===== src/rtl/muldiv_pkg.sv =====
// Shared definitions for the RV32M multiply/divide unit: operation codes
// (also used by the ALU decoder), FSM state encoding and small decode helpers.
package muldiv_pkg;

    localparam logic [4:0] SEL_MUL    = 5'b01000;
    localparam logic [4:0] SEL_MULH   = 5'b01001;
    localparam logic [4:0] SEL_MULHU  = 5'b01010;
    localparam logic [4:0] SEL_MULHSU = 5'b01011;
    localparam logic [4:0] SEL_DIV    = 5'b01100;
    localparam logic [4:0] SEL_DIVU   = 5'b01101;
    localparam logic [4:0] SEL_REM    = 5'b01110;
    localparam logic [4:0] SEL_REMU   = 5'b01111;

    typedef enum logic [1:0] {
        ST_IDLE = 2'd0,
        ST_CALC = 2'd1,
        ST_DONE = 2'd2
    } state_t;

    // True for the four divide/remainder codes (01100..01111).
    function automatic logic is_div_op(input logic [4:0] sel);
        return (sel[4:2] == 3'b011);
    endfunction

endpackage


===== src/rtl/muldiv_step.sv =====
// One iteration of the iterative datapath. The 2*WIDTH product register holds
// {accumulator/remainder, multiplier/dividend}.
//   multiply: add the multiplicand to the upper half when the current LSB of
//             the multiplier is set, then shift the whole register right.
//   divide:   shift the register left by one, try to subtract the divisor from
//             the upper part, and shift the resulting quotient bit into bit 0.
module muldiv_step #(
    parameter int WIDTH = 32
) (
    input  logic                 is_div,
    input  logic [WIDTH-1:0]     operand,
    input  logic [2*WIDTH-1:0]   prod_in,
    output logic [2*WIDTH-1:0]   prod_out
);

    logic [WIDTH:0]   add_sum;
    logic [WIDTH:0]   rem_shift;
    logic [WIDTH-1:0] rem_sub;
    logic             q_bit;

    // Single shift-add or restore step, selected by operation class.
    always_comb begin
        add_sum   = {1'b0, prod_in[2*WIDTH-1:WIDTH]} + {1'b0, operand};
        // Partial remainder after shifting in the next dividend bit; needs one
        // extra bit because it can momentarily reach twice the divisor.
        rem_shift = prod_in[2*WIDTH-1:WIDTH-1];
        q_bit     = (rem_shift >= {1'b0, operand});
        // Only the low WIDTH bits survive when the subtraction is taken.
        rem_sub   = rem_shift[WIDTH-1:0] - operand;
        prod_out  = prod_in;
        if (is_div) begin
            prod_out = {(q_bit ? rem_sub : rem_shift[WIDTH-1:0]),
                        prod_in[WIDTH-2:0], q_bit};
        end else if (prod_in[0]) begin
            prod_out = {add_sum, prod_in[WIDTH-1:1]};
        end else begin
            prod_out = {1'b0, prod_in[2*WIDTH-1:1]};
        end
    end

endmodule


===== src/rtl/muldiv_unit.sv =====
// Iterative RV32M multiply/divide unit for the EX stage. Operands are reduced
// to magnitudes at acceptance, 32 unsigned iterations run in CALC, and the
// sign is restored on the edge that enters DONE. Divide-by-zero, signed
// overflow and unknown opcodes are resolved at acceptance and bypass CALC.
module muldiv_unit
    import muldiv_pkg::*;
#(
    parameter int WIDTH = 32,
    parameter int CNT_W = 5
) (
    input  logic             CLK,
    input  logic             RESET_N,
    input  logic             START,
    input  logic             FLUSH,
    input  logic [4:0]       SELECT,
    input  logic [WIDTH-1:0] DATA1,
    input  logic [WIDTH-1:0] DATA2,
    output logic [WIDTH-1:0] RESULT,
    output logic             BUSY,
    output logic             DONE
);

    localparam int               PW       = 2 * WIDTH;
    localparam logic [CNT_W-1:0] CNT_LAST = CNT_W'(WIDTH - 1);
    localparam logic [WIDTH-1:0] MIN_NEG  = {1'b1, {(WIDTH-1){1'b0}}};
    localparam logic [WIDTH-1:0] ALL_ONES = '1;

    state_t           state_reg, state_next;
    logic [CNT_W-1:0] cnt_reg;
    logic [4:0]       op_reg;
    logic             neg_reg;
    logic [WIDTH-1:0] opnd_reg;
    logic [PW-1:0]    prod_reg;
    logic [WIDTH-1:0] result_reg;

    logic             sign1, sign2;
    logic [WIDTH-1:0] abs1, abs2;
    logic [WIDTH-1:0] acc_opnd, acc_lo;
    logic             acc_neg;
    logic             acc_special;
    logic [WIDTH-1:0] acc_special_result;

    logic             accept;
    logic             finish;
    logic [PW-1:0]    step_prod;
    logic [PW-1:0]    mul_full;
    logic [WIDTH-1:0] div_q, div_r;
    logic [WIDTH-1:0] fin_result;

    // Decode a request: pick operand magnitudes, result sign and special cases.
    always_comb begin
        sign1              = DATA1[WIDTH-1];
        sign2              = DATA2[WIDTH-1];
        abs1               = sign1 ? -DATA1 : DATA1;
        abs2               = sign2 ? -DATA2 : DATA2;
        acc_opnd           = DATA1;
        acc_lo             = DATA2;
        acc_neg            = 1'b0;
        acc_special        = 1'b0;
        acc_special_result = '0;
        case (SELECT)
            SEL_MUL, SEL_MULHU: begin
                acc_opnd = DATA1;
                acc_lo   = DATA2;
            end
            SEL_MULH: begin
                acc_opnd = abs1;
                acc_lo   = abs2;
                acc_neg  = sign1 ^ sign2;
            end
            SEL_MULHSU: begin
                acc_opnd = abs1;
                acc_lo   = DATA2;
                acc_neg  = sign1;
            end
            SEL_DIV: begin
                acc_opnd = abs2;
                acc_lo   = abs1;
                acc_neg  = sign1 ^ sign2;
                if (DATA2 == '0) begin
                    acc_special        = 1'b1;
                    acc_special_result = ALL_ONES;
                end else if ((DATA1 == MIN_NEG) && (DATA2 == ALL_ONES)) begin
                    acc_special        = 1'b1;
                    acc_special_result = MIN_NEG;
                end
            end
            SEL_DIVU: begin
                acc_opnd = DATA2;
                acc_lo   = DATA1;
                if (DATA2 == '0) begin
                    acc_special        = 1'b1;
                    acc_special_result = ALL_ONES;
                end
            end
            SEL_REM: begin
                acc_opnd = abs2;
                acc_lo   = abs1;
                acc_neg  = sign1;
                if (DATA2 == '0) begin
                    acc_special        = 1'b1;
                    acc_special_result = DATA1;
                end else if ((DATA1 == MIN_NEG) && (DATA2 == ALL_ONES)) begin
                    acc_special        = 1'b1;
                    acc_special_result = '0;
                end
            end
            SEL_REMU: begin
                acc_opnd = DATA2;
                acc_lo   = DATA1;
                if (DATA2 == '0) begin
                    acc_special        = 1'b1;
                    acc_special_result = DATA1;
                end
            end
            default: begin
                acc_special        = 1'b1;
                acc_special_result = '0;
            end
        endcase
    end

    muldiv_step #(
        .WIDTH    (WIDTH)
    ) u_step (
        .is_div   (is_div_op(op_reg)),
        .operand  (opnd_reg),
        .prod_in  (prod_reg),
        .prod_out (step_prod)
    );

    // Sign fix-up and result selection applied to the output of the last step.
    always_comb begin
        mul_full   = neg_reg ? -step_prod : step_prod;
        div_q      = step_prod[WIDTH-1:0];
        div_r      = step_prod[PW-1:WIDTH];
        fin_result = '0;
        case (op_reg)
            SEL_MUL:                       fin_result = mul_full[WIDTH-1:0];
            SEL_MULH, SEL_MULHU, SEL_MULHSU: fin_result = mul_full[PW-1:WIDTH];
            SEL_DIV, SEL_DIVU:             fin_result = neg_reg ? -div_q : div_q;
            SEL_REM, SEL_REMU:             fin_result = neg_reg ? -div_r : div_r;
            default:                       fin_result = '0;
        endcase
    end

    // Next-state logic; FLUSH wins over START and aborts any calculation.
    always_comb begin
        state_next = state_reg;
        accept     = 1'b0;
        finish     = 1'b0;
        case (state_reg)
            ST_IDLE: begin
                if (!FLUSH && START) begin
                    accept     = 1'b1;
                    state_next = acc_special ? ST_DONE : ST_CALC;
                end
            end
            ST_CALC: begin
                if (FLUSH) begin
                    state_next = ST_IDLE;
                end else if (cnt_reg == CNT_LAST) begin
                    finish     = 1'b1;
                    state_next = ST_DONE;
                end
            end
            ST_DONE: begin
                if (FLUSH) begin
                    state_next = ST_IDLE;
                end else if (START) begin
                    accept     = 1'b1;
                    state_next = acc_special ? ST_DONE : ST_CALC;
                end else begin
                    state_next = ST_IDLE;
                end
            end
            default: state_next = ST_IDLE;
        endcase
    end

    // State register.
    always_ff @(posedge CLK or negedge RESET_N) begin
        if (!RESET_N) begin
            state_reg <= ST_IDLE;
        end else begin
            state_reg <= state_next;
        end
    end

    // Datapath: load on acceptance, iterate in CALC, capture result into DONE.
    always_ff @(posedge CLK or negedge RESET_N) begin
        if (!RESET_N) begin
            cnt_reg    <= '0;
            op_reg     <= '0;
            neg_reg    <= 1'b0;
            opnd_reg   <= '0;
            prod_reg   <= '0;
            result_reg <= '0;
        end else if (accept) begin
            op_reg   <= SELECT;
            neg_reg  <= acc_neg;
            opnd_reg <= acc_opnd;
            prod_reg <= {{WIDTH{1'b0}}, acc_lo};
            cnt_reg  <= '0;
            if (acc_special) begin
                result_reg <= acc_special_result;
            end
        end else if ((state_reg == ST_CALC) && !FLUSH) begin
            prod_reg <= step_prod;
            cnt_reg  <= cnt_reg + CNT_W'(1);
            if (finish) begin
                result_reg <= fin_result;
            end
        end
    end

    assign RESULT = result_reg;
    assign BUSY   = (state_reg == ST_CALC);
    assign DONE   = (state_reg == ST_DONE);

endmodule

===== config.mk =====
export PLATFORM = asap7
export DESIGN_NAME = muldiv_unit
export DESIGN_NICKNAME = d
export VERILOG_FILES = /design/src/rtl/muldiv_pkg.sv /design/src/rtl/muldiv_step.sv /design/src/rtl/muldiv_unit.sv
export SDC_FILE = /design/constraint.sdc
export NUM_CORES = 1
export LEC_CHECK = 0
export ABC_AREA = 1
export BUFFER_PORTS_ARGS = -buffer_cell BUFx2_ASAP7_75t_R
export CAP_MARGIN = 10
export CORE_ASPECT_RATIO = 1.25
export CORE_MARGIN = 2
export CORE_UTILIZATION = 48
export CORNER = BC
export DETAILED_ROUTE_END_ITERATION = 12
export GPL_TIMING_DRIVEN = 0
export PLACE_DENSITY = 0.72
export SLEW_MARGIN = 5
export SYNTH_ARGS = -nofsm -noshare
export SYNTH_HDL_FRONTEND = slang
export SYNTH_HIERARCHICAL = 1
export SYNTH_MINIMUM_KEEP_SIZE = 0
export SYNTH_SLANG_ARGS = --single-unit

===== constraint.sdc =====
# times in ps, capacitances in fF
create_clock -name CLK -period 710 [get_ports CLK]
set_input_delay 177.5 -clock CLK [delete_from_list [all_inputs] [get_ports CLK]]
set_output_delay 177.5 -clock CLK [all_outputs]
set_load 5 [all_outputs]

==> results of run 1 <==
[cell families (layout without fill, tap and decap cells)]
| logic type | Yosys count | after routing |
|---|---|---|
| xor+xnor | 183 | 183 |
| buf+inv | 628 | 747 |
| fa+ha+maj | 7 | 7 |
| other cells | 1 | 141 |
| compound gates | 1101 | 1101 |
| simple gates | 1179 | 1179 |
| flops | 141 | 141 |
[routing by layer]
layer  track usage  up-vias  share of wire
M2          0.2692    16550           0.31
M1               -    10920              -
M5         0.04525        4          0.052
M4         0.02777      312           0.11
M7        0.001587        -         0.0014
M6       0.0001885        4       0.000089
M3          0.3015     2299           0.53
[through the flow]
stage,utilization,hold WS (ps)
4_1_cts,0.5227,38.34
3_5_place_dp,0.5123,38.17
5_1_grt,0.5227,38.84
2_1_floorplan,-,36.81
3_3_place_gp,0.5110,37.91
6_report,0.5227,38.46
[worst paths after layout]
kind / startpoint / endpoint / slack, ps / cells after the start
setup / recovery: opnd_reg[9] / RESULT[24] / 182 / 24
hold / removal: prod_reg[13] / prod_reg[13] / 38 / 1
setup reg to reg: opnd_reg[9] / RESULT[24] / 182 / 24
hold reg to reg: prod_reg[13] / prod_reg[13] / 38 / 1
max in group asynchronous: RESET_N / RESULT[29] / 482 / 3
min in group asynchronous: RESET_N / prod_reg[40] / 110 / 1
[power groups by stage]
stage               sequential (mW)  combinational, mW  clock [mW]
CTS                           0.323               1.43       0.408
finish                        0.323               1.45       0.407
global route                  0.325               1.49       0.417
detailed placement            0.328               1.43           0
global placement              0.329               1.42           0
floorplan                     0.324               1.22           0
[Yosys cell counts, types with 2 or more instances]
cell                       n  share of area
NAND2x1_ASAP7_75t_R      429           0.11
OA211x2_ASAP7_75t_R        3        0.00098
FAx1_ASAP7_75t_R           2         0.0011
XNOR2x2_ASAP7_75t_R       54          0.024
AO32x1_ASAP7_75t_R        37          0.012
AO22x1_ASAP7_75t_R         2        0.00074
AO221x1_ASAP7_75t_R       13         0.0053
AOI21x1_ASAP7_75t_R      298          0.097
NAND2x2_ASAP7_75t_R       15         0.0061
AND4x1_ASAP7_75t_R         6         0.0017
OR2x2_ASAP7_75t_R         22         0.0054
AOI211x1_ASAP7_75t_R       2        0.00098
NAND3x1_ASAP7_75t_R       37          0.017
BUFx6f_ASAP7_75t_R        23         0.0094
DFFASRHQNx1_ASAP7_75t_R  141           0.15
AND2x4_ASAP7_75t_R         3         0.0012
OA21x2_ASAP7_75t_R        86          0.025
XOR2x2_ASAP7_75t_R       127          0.057
BUFx3_ASAP7_75t_R         21         0.0052
OR4x1_ASAP7_75t_R         12         0.0034
BUFx2_ASAP7_75t_R        149          0.030
BUFx4_ASAP7_75t_R          2        0.00057
AND3x1_ASAP7_75t_R        63          0.015
AND2x2_ASAP7_75t_R       130          0.032
MAJx2_ASAP7_75t_R          5         0.0018
BUFx4f_ASAP7_75t_R         7         0.0023
AOI22x1_ASAP7_75t_R       42          0.017
NOR3x1_ASAP7_75t_R        17         0.0076
BUFx12f_ASAP7_75t_R        3         0.0022
AO21x1_ASAP7_75t_R       179          0.044
AND5x1_ASAP7_75t_R         2        0.00065
BUFx5_ASAP7_75t_R          2        0.00065
INVx1_ASAP7_75t_R        414          0.051
OAI22x1_ASAP7_75t_R       12         0.0049
NOR2x2_ASAP7_75t_R        29          0.012
OA22x2_ASAP7_75t_R         6         0.0025
INVx2_ASAP7_75t_R          6        0.00098
OR3x1_ASAP7_75t_R          6         0.0015
OAI21x1_ASAP7_75t_R      405           0.13
NOR2x1_ASAP7_75t_R       406           0.10
AOI221x1_ASAP7_75t_R      16         0.0092
[layout by cell type (no fill, tap or decap), types with 13 or more instances in the layout]
cell                     instances
AND3x1_ASAP7_75t_R              63
NAND2x1_ASAP7_75t_R            429
AOI221x1_ASAP7_75t_R            16
BUFx6f_ASAP7_75t_R              23
NAND2x2_ASAP7_75t_R             15
AND2x2_ASAP7_75t_R             130
TIEHIx1_ASAP7_75t_R            141
AO221x1_ASAP7_75t_R             13
OAI21x1_ASAP7_75t_R            405
INVx1_ASAP7_75t_R              414
AOI21x1_ASAP7_75t_R            298
AO21x1_ASAP7_75t_R             179
NAND3x1_ASAP7_75t_R             37
AOI22x1_ASAP7_75t_R             42
NOR2x2_ASAP7_75t_R              29
BUFx3_ASAP7_75t_R               22
BUFx2_ASAP7_75t_R              233
XNOR2x2_ASAP7_75t_R             54
NOR2x1_ASAP7_75t_R             406
NOR3x1_ASAP7_75t_R              17
BUFx16f_ASAP7_75t_R             19
OR2x2_ASAP7_75t_R               22
AO32x1_ASAP7_75t_R              37
DFFASRHQNx1_ASAP7_75t_R        141
OA21x2_ASAP7_75t_R              86
XOR2x2_ASAP7_75t_R             127
[worst register-to-register path, delay by kind of cell (launching register included)]
kind	cells	stage delay, ps
compound gates	6	97
simple gates	11	235
xor+xnor	1	31
buf+inv	6	103
flops	1	48
[area by class of cell]
class | count | area, sq um | area share
Buffer | 208 | 18.33 | 0.04772
Clock buffer | 20 | 5.788 | 0.01507
Clock inverter | 12 | 1.823 | 0.004745
Inverter | 420 | 18.46 | 0.04806
Multi-Input combinational cell | 2470 | 266.4 | 0.6937
Sequential cell | 141 | 53.45 | 0.1392
Tap cell | 224 | 6.532 | 0.01701
Tie cell | 141 | 6.167 | 0.01606
Timing Repair Buffer | 87 | 7.100 | 0.01849
==> results.toml, run 1 <==
[route]
drt_pass1_iterations = 4
drc_errors = 0
detailroute.via_count = 30090
post_drt_wl_per_cell_microns = 3.002
antenna_violating_nets_post_route = 0
vias_per_cell = 8.083
detail_route.wirelength.m2_mm = 3.463
m4WireLength_mm = 1.204
postRouteWirelength_mm = 11.18
m3_length_mm = 5.904
detailedRoute.firstIterationViolations = 470

[final_layout]
fin_cells = 3723
nNetsFinal = 3561
areaGrowthSynthToFinish_pct = 7.672
max_reg_flops = 64
finish.instance_area_sq_um = 384.1
insertedDiodeCount = 0
final.fill_count = 4191
drive_gt1_frac = 0.2326

[timing]
fin_worst_skew_ps = 7.002
fin_setup_tns_ps = 0
slew_viol_final = 0
timing.final.crit_period_ps = 527.6
layout_worst_path_cycle_share = 0.7430
rsz0062_at_grt = "false"
final_hold_viol_count = 0
setup_viol_count_final = 0
timing_worst_slew_pin_value_ps = 103.1
relSlewSlack = 0.6779
setup_slack_ps = 182.4
maxClockFrequency_mhz = 1896

[clock_network]
cts_inserted_buffers = 17
clk_pin_slew_worst_paths_ps = 14
cts-resized-gates = 0
clock-root-buffer = "BUFx8_ASAP7_75t_R"
cts_tree = "built"
postCtsSetupBuffers = 0
cts.sink_count = 141
cts_hold_repair.buffers = 0
cts_htree_levels = 4
ctsLongestPathBuffers = 2
clk_latency_ps = 63

[placed_design]
post-place-ws_ps = 196.1
port-buffer-count = 84
placedCellCount = 3691
postPlaceCellArea_sq_um = 376.5
place.gp.congestion = 0.6720
hpwl_mm = 9.599

[die]
dieHeight_microns = 34.48
core_region_area_sq_um = 734.8
initial_utilization = 0.4854
die-area_sq_um = 978.6
design.portCount = 107
fp-row-count = 112
die_width_microns = 28.38

[synthesis]
synth_seq_cells = 141
seq_area_frac_synth = 0.1498
synth_warnings = 33
compound_gate_fraction_of_synth_area = 0.3522
synth_simple_gate_area_frac = 0.3094
main_combinational_cell_family_by_area_after_synthesis = "compound AO/OA/AOI/OAI gates"
synthesized_area_divided_by_synthesized_cell_count_sq_um = 0.1101
synth_cells = 3240
synthXorXnorAreaFrac = 0.08236
share_of_flip_flops_with_an_asynchronous_set_or_reset_after_synthesis = 1.000
netlist_area_pre_place_sq_um = 356.7
post_synth_num_cell_types = 47
yosys_most_used_dff = "DFFASRHQNx1_ASAP7_75t_R"
adder_cell_share_of_the_synthesized_area = 0.002984

[setup_path]
max_stage_delay_ps = 48
worstSetupEndpointType = "register"
cp_max_fo = 10
crit_path_dat_ps = 575
start_kind = "register"
path_cells = "INVx1 > BUFx3 > XOR2x2 > NOR2x1 > INVx1 > NOR2x1 > AND2x4 > NAND2x1 > OAI21x1 > INVx1 > NAND2x2 > BUFx3 > NOR2x1 > OAI21x1 > NOR2x1 > NAND2x1 > INVx1 > NAND2x1 > NAND2x1 > AND2x2 > AO21x1 > AOI21x1 > OAI21x1 > AOI21x1"
critical-path-slowest-cell = "DFFASRHQNx1_ASAP7_75t_R"
worst-endpoint-required_ps = 758
critPathKind = "register to register"
path_delay_family = "simple AND/OR/NAND/NOR gates"
crit_path_buf_inv_count = 6

[pwr]
netSwitchingPower_mw = 1.126
power.static_leakage_nw = 236.9
share_comb_of_total_power = 0.665
internal_power_mw = 1.054
total_power_mw = 2.180
seq_power_share = 0.148
power.share.switching = 0.5165
clock_power_share = 0.187
p_per_area_mw_per_mm2 = 5675
peakVddDrop_v = 0.003002

[global_routing]
grt_start_max_net_pins = 53
grt_first_pass_wirelength_mm = 15.86
total_global_route_track_usage = 0.1340
gr_ovfl_total = 0
grt_pass1_vias = 25760

[flow_run]
timing.max_cap.violations = 0

[run_status]
outcome = "finished, final reports clean"

[min_path]
hp-class = "register to register"
Power figures use the tool's default switching activity.
==> run 2, diff against run 1 <==
ABC_AREA = 0   (was 1)
clock period = 540 ps   (was 710 ps; I/O delays follow)
==> results.toml, run 2 <==
[timing]
layout_worst_path_cycle_share = 0.9924
setup_slack_ps = 4.077
timing.final.crit_period_ps = 535.9
maxClockFrequency_mhz = 1866
hold-worst-slack_ps = 38.85
setup_viol_count_final = 0
timing_worst_slew_pin_value_ps = 158.5
relSlewSlack = 0.5048
final_hold_viol_count = 0
slew_viol_final = 0
fin_worst_skew_ps = 8.623

[synthesis]
synthXorXnorAreaFrac = 0.1503
main_combinational_cell_family_by_area_after_synthesis = "compound AO/OA/AOI/OAI gates"
yosys_most_used_dff = "DFFASRHQNx1_ASAP7_75t_R"
adder_cell_share_of_the_synthesized_area = 0.02344
top_cells_by_area_in_the_synthesized_netlist = "DFFASRHQNx1_ASAP7_75t_R (18%), XNOR2x2_ASAP7_75t_R (10%), AND2x2_ASAP7_75t_R (6.1%), AO21x1_ASAP7_75t_R (5.9%), AO221x1_ASAP7_75t_R (5.2%)"
synth_seq_cells = 141
share_of_flip_flops_with_an_asynchronous_set_or_reset_after_synthesis = 1.000
synth_top_cell_by_area = "DFFASRHQNx1_ASAP7_75t_R"
post_synth_num_cell_types = 57
seq_area_frac_synth = 0.1765
synth_simple_gate_area_frac = 0.2436
synth_common_cells = "INVx1_ASAP7_75t_R (234), AND2x2_ASAP7_75t_R (210), AO21x1_ASAP7_75t_R (203)"
compound_gate_fraction_of_synth_area = 0.3135
yosys.cell_count.top_type = "INVx1_ASAP7_75t_R"
synthDominantCellAreaShare = 0.1765
synth_warnings = 33
synth_cells = 2506
netlist_area_pre_place_sq_um = 302.9
synthesized_area_divided_by_synthesized_cell_count_sq_um = 0.1209

[setup_path]
worstSetupEndpointType = "register"
start_kind = "register"
crit_path_buf_inv_count = 4
r2r-start = "opnd_reg[10]"
critPathKind = "register to register"
critical_path.reg2reg.endpoint = "RESULT[21]"
critical-path-slowest-cell = "DFFASRHQNx1_ASAP7_75t_R"
regToRegSetupSlack_ps = 4
path_cells = "INVx1 > BUFx4f > XNOR2x2 > AND4x1 > AND3x2 > AND4x1 > AO211x2 > AO21x2 > OR2x2 > BUFx6f > AND2x2 > XNOR2x2 > AOI21x1 > BUFx4f > OR5x1 > OR3x1 > OR4x1 > OA21x2 > XOR2x2 > AO222x2 > AO221x1"
worstSetupPathDepth = 21
worst-endpoint-required_ps = 587
max_stage_delay_ps = 42
setup.worst_path.end = "RESULT[21]"
crit_path_dat_ps = 583
cp_max_fo = 11
reg2reg_depth = 21
path_delay_family = "simple AND/OR/NAND/NOR gates"
timing.critical_path.from = "opnd_reg[10]"

[global_routing]
grt_pass1_vias = 23720
grt_start_max_net_pins = 51
total_global_route_track_usage = 0.1444
gr_ovfl_total = 0
grt_first_pass_wirelength_mm = 14.97

[final_layout]
layout_common_cells = "BUFx2_ASAP7_75t_R (245), INVx1_ASAP7_75t_R (221), AND2x2_ASAP7_75t_R (210)"
final.fill_count = 3255
finish.instance_area_sq_um = 338.0
drive_gt1_frac = 0.4685
layout.area.seq_sq_um = 53.45
insertedDiodeCount = 0
mostFrequentLayoutCell = "BUFx2_ASAP7_75t_R"
multiInputGateArea_sq_um = 221.7
areaGrowthSynthToFinish_pct = 11.60
nNetsFinal = 2907
max_reg_flops = 64

[run_status]
outcome = "finished, final reports clean"

[clock_network]
cts_htree_levels = 4
cts.sink_count = 141
cts_hold_repair.buffers = 0
cts_inserted_buffers = 17
clock-root-buffer = "BUFx8_ASAP7_75t_R"
clk_pin_slew_worst_paths_ps = 11
clk_latency_ps = 64
ctsLongestPathBuffers = 2
cts_tree = "built"

[placed_design]
post-place-ws_ps = -36.47
postPlaceCellArea_sq_um = 322.1
port-buffer-count = 88
hpwl_mm = 8.630
place.gp.congestion = 0.7283

[pwr]
netSwitchingPower_mw = 1.170
power.static_leakage_nw = 226.0
peakVddDrop_v = 0.004369
clock_power_share = 0.197
p_per_area_mw_per_mm2 = 8107
seq_power_share = 0.146
power.share.switching = 0.4270
share_comb_of_total_power = 0.657
internal_power_mw = 1.570

[route]
post_drt_wl_per_cell_microns = 3.533
detailroute.via_count = 28050
detailedRoute.firstIterationViolations = 960
drc_errors = 0
postRouteWirelength_mm = 10.78
antenna_violating_nets_post_route = 0
drt_pass1_iterations = 5
vias_per_cell = 9.194

[die]
die_width_microns = 26.47
core_region_area_sq_um = 623.2
dieHeight_microns = 32.08
die-area_sq_um = 849.2
fp-row-count = 103
design.portCount = 107
initial_utilization = 0.4860

[min_path]
holdPathStages = 1
hp-class = "register to register"

[flow_run]
timing.max_cap.violations = 0
[run 2: power by group through the flow]
stage / Sequential (mW) / Clock [mW] / Combinational, mW
floorplan: 0.402 / 0 / 1.40
global placement: 0.407 / 0 / 1.64
detailed placement: 0.406 / 0 / 1.65
CTS: 0.400 / 0.541 / 1.69
global route: 0.403 / 0.555 / 1.83
finish: 0.401 / 0.539 / 1.80
[run 2: how the worst min path moves through the flow]
| stage | endpoint | start | slack [ps] |
|---|---|---|---|
| final | prod_reg[9] | prod_reg[9] | 39 |
| after global routing | RESULT[18] | RESULT[18] | 40 |
| after CTS | prod_reg[9] | prod_reg[9] | 39 |
| after detailed placement | prod_reg[9] | prod_reg[9] | 38 |
| after global placement | RESULT[4] | RESULT[4] | 38 |
| after floorplan | RESULT[0] | RESULT[0] | 37 |
[run 2: repair_timing]
action,CTS,global route
gates cloned,0,2
pin swaps,17,32
endpoints found under the setup margin,27,26
setup buffers,30,53
resized for setup,21,42
[run 2: area by class of cell]
type | instances | area share
multi-input cells | 1913 | 0.6559
flip-flops and latches | 141 | 0.1581
plain buffers | 207 | 0.05310
repair buffers | 175 | 0.04331
inverters | 236 | 0.03123
tie cells | 141 | 0.01825
well taps | 206 | 0.01777
clock buffers | 20 | 0.01760
clock inverters | 12 | 0.004702
[run 2: worst reg2reg max path, delay by kind of cell (launching register included)]
| family | cells | stage delay, ps |
|---|---|---|
| simple gates | 8 | 219 |
| xor+xnor | 3 | 78 |
| buf+inv | 4 | 67 |
| compound gates | 6 | 115 |
| flops | 1 | 42 |
[run 2: metrics by stage]
stage / TNS [ps] / util / instances / total power, mW
final: 0 / 0.5424 / 3051 / 2.740
after global routing: -3.467 / 0.5424 / 3051 / 2.791
after CTS: 0 / 0.5336 / 3002 / 2.634
after detailed placement: -546.7 / 0.5168 / 2942 / 2.060
after global placement: -523.5 / 0.5158 / 2940 / 2.048
after floorplan: 0 / - / 2646 / 1.799
[run 2: logic make-up (layout without fill, tap and decap cells)]
family,count (synthesis),count (layout)
AO/OA/AOI/OAI,793,793
AND/OR/NAND/NOR,784,784
buffers and inverters,451,650
XOR/XNOR,283,283
flip-flops,141,141
adder cells (fa/ha/maj),53,53
other,1,141
[run 2: layer usage]
| layer | vias up | global-route usage | routed length, microns |
|---|---|---|---|
| M1 | 9485 | - | - |
| M2 | 15140 | 0.2886 | 3072 |
| M3 | 2927 | 0.2974 | 5250 |
| M4 | 465 | 0.04158 | 1543 |
| M5 | 21 | 0.07354 | 852 |
| M6 | 11 | 0.0006453 | 14 |
| M7 | - | 0.005604 | 45 |
==> run 3, diff against run 2 <==
CORE_MARGIN = default   (was 2)
==> results.toml, run 3 (same netlist as run 2, synthesis figures left out) <==
[run_status]
outcome = "finished with violations"
failing_checks = "setup timing"

[clock_network]
cts.sink_count = 141
cts_inserted_buffers = 17
cts_htree_levels = 4
clk_latency_ps = 64
clock-root-buffer = "BUFx8_ASAP7_75t_R"
ctsLongestPathBuffers = 2
cts_tree = "built"
clk_pin_slew_worst_paths_ps = 10
cts_hold_repair.buffers = 0

[setup_path]
path_delay_family = "simple AND/OR/NAND/NOR gates"
critPathKind = "register to register"
worstSetupEndpointType = "register"
cp_max_fo = 11
critical-path-slowest-cell = "DFFASRHQNx1_ASAP7_75t_R"
path_cells = "INVx2 > BUFx4f > XNOR2x2 > AND2x4 > AO32x1 > AND2x2 > AO221x1 > AO221x2 > OR2x2 > BUFx6f > BUFx12f > AO21x2 > OR4x1 > BUFx3 > OR3x2 > OR4x1 > BUFx3 > AND2x2 > OR3x1 > AO32x1 > AO221x1"
max_stage_delay_ps = 42
worst-endpoint-required_ps = 596
crit_path_buf_inv_count = 6
crit_path_dat_ps = 597
start_kind = "register"

[final_layout]
drive_gt1_frac = 0.4648
nNetsFinal = 2892
areaGrowthSynthToFinish_pct = 10.88
layout_common_cells = "BUFx2_ASAP7_75t_R (247), INVx1_ASAP7_75t_R (223), AND2x2_ASAP7_75t_R (210)"
final.fill_count = 3280
finish.instance_area_sq_um = 335.8
mostFrequentLayoutCell = "BUFx2_ASAP7_75t_R"
insertedDiodeCount = 0
max_reg_flops = 64

[route]
drc_errors = 0
drt_pass1_iterations = 5
vias_per_cell = 9.266
post_drt_wl_per_cell_microns = 3.510
detailedRoute.firstIterationViolations = 906
postRouteWirelength_mm = 10.65
antenna_violating_nets_post_route = 0
detailroute.via_count = 28100

[min_path]
hp-class = "register to register"

[timing]
fin_setup_tns_ps = -2.347
slew_viol_final = 0
layout_worst_path_cycle_share = 1.002
setup_viol_count_final = 4
maxClockFrequency_mhz = 1848
final_hold_viol_count = 0
fin_worst_skew_ps = 10.32
relSlewSlack = 0.6161
rsz0062_at_grt = "true"
setup_slack_ps = -1.056
timing.final.crit_period_ps = 541.1
timing_worst_slew_pin_value_ps = 122.8

[pwr]
internal_power_mw = 1.549
share_comb_of_total_power = 0.660
power.share.switching = 0.4254
netSwitchingPower_mw = 1.147
clock_power_share = 0.191
peakVddDrop_v = 0.004520
p_per_area_mw_per_mm2 = 8029
power.static_leakage_nw = 224.1
seq_power_share = 0.149
total_power_mw = 2.697

[flow_run]
timing.max_cap.violations = 0

[placed_design]
postPlaceCellArea_sq_um = 322.1
post-place-ws_ps = -31.94
port-buffer-count = 88
hpwl_mm = 8.504
place.gp.congestion = 0.7108

[global_routing]
grt_busiest_layer = "M3"
gr-usage-m4 = 0.04468
grt_start_max_net_pins = 50
use_m3 = 0.3523
gr_ovfl_total = 0
grt_pass1_vias = 23730
total_global_route_track_usage = 0.1689
use_m2 = 0.3405
grt_first_pass_wirelength_mm = 14.86

[die]
initial_utilization = 0.4860
design.portCount = 107
fp-row-count = 103
die_width_microns = 24.47
core_region_area_sq_um = 623.2
dieHeight_microns = 30.08
die-area_sq_um = 736.1
[run 3: power groups by stage]
stage | Clock, mW | Sequential (mW) | Combinational, mW
2_1_floorplan | 0 | 0.402 | 1.40
5_1_grt | 0.530 | 0.403 | 1.81
4_1_cts | 0.518 | 0.400 | 1.69
3_3_place_gp | 0 | 0.407 | 1.64
6_report | 0.515 | 0.401 | 1.78
3_5_place_dp | 0 | 0.406 | 1.65
[run 3: worst paths after layout]
kind                              start      endpoint  slack [ps]  cells after the start
max                        opnd_reg[12]    RESULT[20]          -1                     21
min                         prod_reg[9]   prod_reg[9]          39                      1
max reg2reg                opnd_reg[12]    RESULT[20]          -1                     21
min reg2reg                 prod_reg[9]   prod_reg[9]          39                      1
max in group asynchronous       RESET_N  prod_reg[56]         307                      3
min in group asynchronous       RESET_N  state_reg[1]          88                      1
[run 3: area by class of cell]
class	count	area, sq um	area share
clock buffers	21	5.963	0.01776
tie cells	141	6.167	0.01836
plain buffers	209	17.90	0.05331
inverters	236	10.53	0.03135
well taps	206	6.007	0.01789
multi-input cells	1913	221.8	0.6603
repair buffers	158	13.12	0.03907
flip-flops and latches	141	53.45	0.1592
clock inverters	8	0.9331	0.002778
[run 3: repair_timing]
item,4_1_cts,5_1_grt
gates cloned,0,2
setup buffers,27,39
resized for setup,30,25
endpoints found under the setup margin,27,21
pin swaps,17,23
[run 3: metrics by stage]
| stage | hold WS, ps | utilization | std cells |
|---|---|---|---|
| 6_report | 39.08 | 0.5389 | 3033 |
| 2_1_floorplan | 37.08 | - | 2646 |
| 4_1_cts | 38.76 | 0.5322 | 2994 |
| 5_1_grt | 40.30 | 0.5389 | 3033 |
| 3_3_place_gp | 38.37 | 0.5158 | 2940 |
| 3_5_place_dp | 38.53 | 0.5168 | 2942 |
[run 3: layer usage]
| layer | wire length (microns) | share of wire |
|---|---|---|
| M2 | 3010 | 0.28 |
| M3 | 5241 | 0.49 |
| M4 | 1536 | 0.14 |
| M5 | 783 | 0.074 |
| M6 | 13 | 0.0012 |
| M7 | 61 | 0.0057 |
